===== src/rtl/mc_pkg.sv =====
// Shared command/response encodings and the response record carried through
// the latency pipe and response FIFO of the memory-controller stand-in.
package mc_pkg;

    localparam logic [2:0] MC_CMD_RD    = 3'd1;
    localparam logic [2:0] MC_CMD_WR    = 3'd2;
    localparam logic [2:0] MC_RS_RDDATA = 3'd2;
    localparam logic [2:0] MC_RS_WRCMP  = 3'd3;
    localparam logic [2:0] MC_RS_FLCMP  = 3'd7;

    // Stored tag width; wider requester tags are truncated to this.
    localparam int MC_RTNCTL_W = 32;

    typedef struct packed {
        logic [2:0]             cmd;
        logic [3:0]             scmd;
        logic [MC_RTNCTL_W-1:0] rtnctl;
        logic [63:0]            data;
    } mc_rsp_t;

    // One pipe slot: an optional request response plus an optional flush behind it.
    typedef struct packed {
        logic    rq;
        logic    fl;
        mc_rsp_t rsp;
    } mc_pipe_t;

    function automatic mc_rsp_t mc_flush_rsp();
        mc_rsp_t r;
        r        = '0;
        r.cmd    = MC_RS_FLCMP;
        return r;
    endfunction

endpackage


===== src/rtl/mc_rsp_fifo.sv =====
// In-order response FIFO with two ordered push ports (a before b), one pop port
// and an occupancy count. Entries that do not fit are dropped and flagged.
module mc_rsp_fifo
    import mc_pkg::*;
#(
    parameter int DEPTH = 16,
    localparam int AW = $clog2(DEPTH),
    localparam int CW = AW + 1
) (
    input  logic          clk,
    input  logic          rst_n,
    input  logic          push_a,
    input  mc_rsp_t       data_a,
    input  logic          push_b,
    input  mc_rsp_t       data_b,
    input  logic          pop,
    output mc_rsp_t       head,
    output logic [CW-1:0] count
);

    mc_rsp_t       mem [DEPTH];
    logic [AW-1:0] wr_ptr;
    logic [AW-1:0] rd_ptr;
    logic [CW:0]   room;
    logic          pop_ok;
    logic          wr_a;
    logic          wr_b;

    // A pop in the same cycle frees a slot for this cycle's pushes.
    always_comb begin
        pop_ok = pop && (count != '0);
        room   = (CW+1)'(DEPTH) - {1'b0, count} + (CW+1)'(pop_ok);
        wr_a   = push_a && (room != '0);
        wr_b   = push_b && (room > (CW+1)'(wr_a));
    end

    assign head = mem[rd_ptr];

    always_ff @(posedge clk) begin
        if (wr_a) mem[wr_ptr] <= data_a;
        if (wr_b) mem[wr_ptr + AW'(wr_a)] <= data_b;
    end

    always_ff @(posedge clk or negedge rst_n) begin
        if (!rst_n) begin
            wr_ptr <= '0;
            rd_ptr <= '0;
            count  <= '0;
        end else begin
            wr_ptr <= wr_ptr + AW'(wr_a) + AW'(wr_b);
            rd_ptr <= rd_ptr + AW'(pop_ok);
            count  <= count + CW'(wr_a) + CW'(wr_b) - CW'(pop_ok);
        end
    end

    overflow_check: assert property (@(posedge clk) disable iff (!rst_n)
        (push_a -> wr_a) && (push_b -> wr_b))
        else $error("mc_rsp_fifo overflow: response dropped");

endmodule


===== config.mk =====
export PLATFORM = asap7
export DESIGN_NAME = mc_rsp_fifo
export DESIGN_NICKNAME = d
export VERILOG_FILES = /design/src/rtl/mc_pkg.sv /design/src/rtl/mc_rsp_fifo.sv
export SDC_FILE = /design/constraint.sdc
export NUM_CORES = 2
export LEC_CHECK = 0
export ABC_AREA = 0
export BUFFER_PORTS_ARGS = -buffer_cell BUFx4_ASAP7_75t_R
export CORE_MARGIN = 1
export CORE_UTILIZATION = 45
export CORNER = BC
export DETAILED_ROUTE_END_ITERATION = 8
export PLACE_DENSITY = 0.66
export RECOVER_POWER = 100
export SYNTH_ARGS = -nofsm -noshare
export SYNTH_HDL_FRONTEND = slang
export SYNTH_SLANG_ARGS = --single-unit

===== constraint.sdc =====
# times in ps, capacitances in fF
create_clock -name clk -period 700 [get_ports clk]
set_clock_uncertainty 20 [all_clocks]
set_input_delay 175 -clock clk [delete_from_list [all_inputs] [get_ports clk]]
set_output_delay 175 -clock clk [all_outputs]
set_load 5 [all_outputs]

* Yosys cells after proc, flatten, opt, wreduce, memory -nomap -nowiden
Memories as Yosys holds them, arrays and structs flattened.
Index checks and enable logic that the tools add are counted.
** Operators by class
- Order comparisons :: 1
- Reduce and logical (&&, ||, !) cells :: 5
- Add/sub/neg operators :: 8
- Mux-type cells :: 4
** Operators by type and width (count)
- $add 4x1->4 :: 3
- $add 5x1->5 :: 2
- $add 6x1->6 :: 1
- $gt 6x1->1 :: 1
- $reduce_bool 6->1 :: 1
- $sub 5x5->6 const A :: 1
- $reduce_bool 5->1 :: 1
- $sub 5x1->5 :: 1
- $mux 1 :: 4
- $logic_and 1x1->1 :: 3
** Storage, ports and cells
- Word-level logic and storage cells :: 22
- Register bits after elaboration :: 13
- Output and inout bits :: 108
- Memories :: 1
- Input port bits :: 211
- Bits in writable memories :: 1648
** Memory list
- mem :: words 16, bits a word 103, rd ports 1, clocked after Yosys merged registers in 0, wr ports 2, line mc_rsp_fifo.sv:21 : mc_rsp_t mem [DEPTH];

* Logic depth before layout (Yosys ltp)
- Depth after elaboration :: 9
- Gate-level depth with buffers :: 13
- Depth with buffers taken out :: 12

* Least setup slack after synthesis
Ideal clock, no wire load.
- Path type :: register to output
- From :: register rd_ptr[0]
- To :: output head[100] (netlist name)
- Arrival time :: 225.1 ps
- Data required time :: 505.0 ps
- Path buffers :: 4
- Slack :: 279.9 ps
- Cell stages (with the launch flop) :: 10
- Path through :: DFFASRHQNx1 > BUFx2 > BUFx2 > BUFx2 > BUFx2 > NAND2x1 > OA211x2 > OA21x2 > AO21x1 > AO21x1
** RTL lines
- start, declared :: line mc_rsp_fifo.sv:23 : logic [AW-1:0] rd_ptr;
- start signal, assigned :: line mc_rsp_fifo.sv:51 : rd_ptr <= rd_ptr + AW'(pop_ok);
- end, declared :: line mc_rsp_fifo.sv:17 : output mc_rsp_t head,

==> metrics.md <==
| Metric | Value |
|---|---|
| Status | finished, violations left |
| Violated checks | capacitance limit, slew limit |
| Final Critical Period | 688 ps |
| Sequential share of the synthesized area | 36.7% |
| Post-route cell area | 1350 um^2 |
| Clock power share | 13.8% |
| Cells after Synth | between 10000 and 15000 |
| Largest net degree at the start of global routing | about 230 |
| Drt wl/cell | 4.00 um |
| Initial DRC Count | 4111 |
| Boundary pin count | approximately 320 |
| Synth async-reset ratio | 0.783% |
| Gate power share | a little over half |
| Final Max Tran Viols | a little under 800 |
| TritonCTS clock tree | built |
| Slew @ Worst Pin | 514 ps |
| M4 WL | 6910 um |
| Fmax | 1.45 GHz |
| Final cycle utilization of the critical path | 98.3% |
| Syn Area/Cell | between 0.1 and 0.15 um^2 |
| Clock sinks | ~1700 |
| Worst-Skew Late Latency | 86 ps |
| Simple logic cell fraction of the synthesized area | between 10% and 20% |
| Max-cap viol count | 6 |
| Post-CTS resize count | 0 |
| Syn Std Cell Area | 1320 um^2 |
| Diode count | 0 |
| Clock transition at path regs | 15 ps |
| Post-DRT Antenna Nets | 0 |
| Hold Vio Cnt, Final | 0 |
| Largest family of logic cells by synthesized area | compound AO/OA/AOI/OAI gates |
| Vias in the first global route | 90287 |
| Xor and xnor fraction of the mapped netlist area | 0.171% |
| Clk buf depth | 3 |
| Die W | 56.2 um |
| Yosys cell types | 39 |
| # H-tree levels | 3 |
| Pleak | 810 nW |
| Top cell type's share of synthesized area | a little over a third |
| Routed vias | ~110k |
| First-pass GRT wire length | slightly below 60000 um |
| Hold Path Class | register to register |
| Internal Power | 16.3 mW |
| Layout area overhead | 1.98% |
| Critical Path Start Type | register |
| PortBufs | 318 |
| Sw frac | 35.3% |
| Total die area | 3160 um^2 |
| Unrepaired setup endpoints after global routing | false |
| Critical path type | register to output pin |
| Compound-cell area share of the yosys netlist | 35.8% |
| Via/cell ratio | 10.3 |
| # placed instances | 10147 |
| Final setup viols | 0 |
| PwrDens | 18600 nW/um^2 |
| Prevailing post-synth register cell | DFFHQNx1 |
| Area share of fa/ha/maj cells after synthesis | 0.0309% |
| HPWL after detailed placement | 22400 um |
| Ranking of synthesized cells by area | DFFHQNx1 36%, AO222x2 11%, OA21x2 7.2% |
| Overall Global Routing Usage | 14.8% |
| Seq pwr share | 31.7% |
| Total CTS buffers | 90 |
| Pre-antenna DRT Iters | 7 |
| # rows | 200 |
| Setup TNS | 0 ps |
| Post-CTS setup buffer count | 0 |
| Area after DPL | 1300 um^2 |
| DRC | 0 |
| Root Driver | BUFx16f |
| Critical path endpoint category | output pin |
| #FFs+latches synth | around 1700 |
| Core area | 2920 um^2 |
| Starting density of the core | 45.2% |
| Switching pwr | 8.87 mW |
| DR WL M3 | roughly 20000 um |
| Final WL | 41300 um |
| Final net count | 9854 |
| Gr ovfl total | 0 |
| Max IR drop VDD | about 6.9 mV |
| Crit-path max FO | 88 |
| Die height | about 56 um |
| Crit path DAT | 493 ps |
| Cell taking the most area after synthesis | DFFHQNx1 |
| Fin cells | 10315 |
| RD Place Congestion | 0.576 |
| Synth Warn # | 1 |
| Quantity of hold-fixing buffers added after cts | 0 |
| Length of routed wiring on M2 | 13500 um |
| Slew margin rel. | -60.7% |
| Share of cells above drive strength 1 | 39.4% |
| Req. time, crit path | 505 ps |
| Overall power | 25.1 mW |
[path summary, 6_finish.rpt]
path / start / endpoint / slack [ps] / cells past startpoint
setup / recovery: rd_ptr[0] / head[58] / 12 / 8
hold / removal: mem[13][69] / mem[13][69] / 26 / 2
setup reg to reg: count[1] / mem[12][18] / 64 / 7
hold reg to reg: mem[13][69] / mem[13][69] / 26 / 2
max in group asynchronous: rst_n / rd_ptr[3] / 569 / 1
min in group asynchronous: rst_n / count[4] / 75 / 1
[cell usage in the layout (no fill, tap or decap), types with 3 or more instances in the layout]
| cell | instances |
|---|---|
| OR3x1 | 211 |
| AO222x2 | 815 |
| XNOR2x2 | 12 |
| AOI21x1 | 8 |
| DFFASRHQNx1 | 13 |
| AND3x4 | 8 |
| OA21x2 | 931 |
| DFFHQNx1 | 1648 |
| BUFx4f | 19 |
| BUFx3 | 84 |
| INVx1 | 1147 |
| AND3x1 | 112 |
| NAND2x1 | 938 |
| OR2x2 | 314 |
| AO32x1 | 11 |
| BUFx24 | 93 |
| BUFx4 | 315 |
| TIEHIx1 | 13 |
| BUFx16f | 11 |
| AO221x1 | 616 |
| AO21x1 | 531 |
| OA211x2 | 724 |
| BUFx6f | 42 |
| NOR2x1 | 521 |
| OAI21x1 | 104 |
| AOI211x1 | 3 |
| BUFx2 | 93 |
| BUFx12 | 13 |
| INVx3 | 12 |
| AND2x2 | 319 |
| INVx5 | 5 |
[kinds of logic (layout without fill, tap and decap cells)]
logic type / count (synthesis) / count (layout)
compound gates: 3746 / 3746
other cells: 1 / 13
simple gates: 2437 / 2437
fa+ha+maj: 2 / 2
xor+xnor: 14 / 14
buf+inv: 2428 / 1840
flops: 1661 / 1661
[stage by stage]
step | hold slack (ps) | worst slack [ps] | util, %
5_1_grt | 26.4 | 18.9 | 46.1
6_report | 25.8 | 11.9 | 46.1
4_1_cts | 25.4 | 59.0 | 46.3
2_1_floorplan | 23.7 | 280 | -
3_3_place_gp | 25.0 | 120 | 44.5
3_5_place_dp | 24.7 | 121 | 44.5
[power groups by stage]
stage	combinational, mW	clock, mW	sequential [mW]
floorplan	11.5	0	7.98
global placement	13.3	0	8.09
detailed placement	13.4	0	8.09
CTS	13.4	3.47	7.97
global route	14.1	3.57	8.05
finish	13.7	3.47	7.97
[state kept, by name, summed over array words and instances, names as in the netlist]
name / cells
count: 5
wr_ptr: 4
mem: 1648
rd_ptr: 4
[cells in the mapped netlist, types with 12 or more instances]
cell            n
AND2x2        319
AND3x1        120
AO21x1        531
AO221x1       616
AO222x2       815
BUFx2        1135
BUFx3         100
BUFx4f         28
BUFx6f         14
DFFASRHQNx1    13
DFFHQNx1     1648
INVx1        1150
NAND2x1       937
NOR2x1        521
OA211x2       724
OA21x2        931
OAI21x1       104
OR2x2         314
OR3x1         212
XNOR2x2        12
[critical path, cell delays in order (launching register included)]
cell and delay, ps:
DFFASRHQNx1 51, BUFx6f 28, BUFx2 49, BUFx4 64
OA211x2 57, OA21x2 21, AO21x1 17, AO21x1 20
BUFx4 26
[area by class of cell]
| type | instances | area [um^2] |
|---|---|---|
| clock inverter | 19 | 2.01 |
| timing repair buffer | 525 | 52.6 |
| multi-input combinational | 6199 | 691 |
| tie | 13 | 0.569 |
| fill | 14031 | 1580 |
| inverter | 1151 | 50.4 |
| sequential | 1661 | 485 |
| clock buffer | 145 | 49.3 |
| tap | 602 | 17.6 |
[metal layers]
metal / part of all wire [%] / vias to the layer above / GRT usage, %
M1: - / 35721 / -
M2: 33 / 58344 / 35.1
M3: 47 / 11479 / 30.1
M4: 17 / 965 / 4.35
M5: 3.0 / 12 / 2.53
M6: 0.0024 / 4 / 0
M7: 0.048 / - / 0.0505
(Power assumes the default switching activity.)
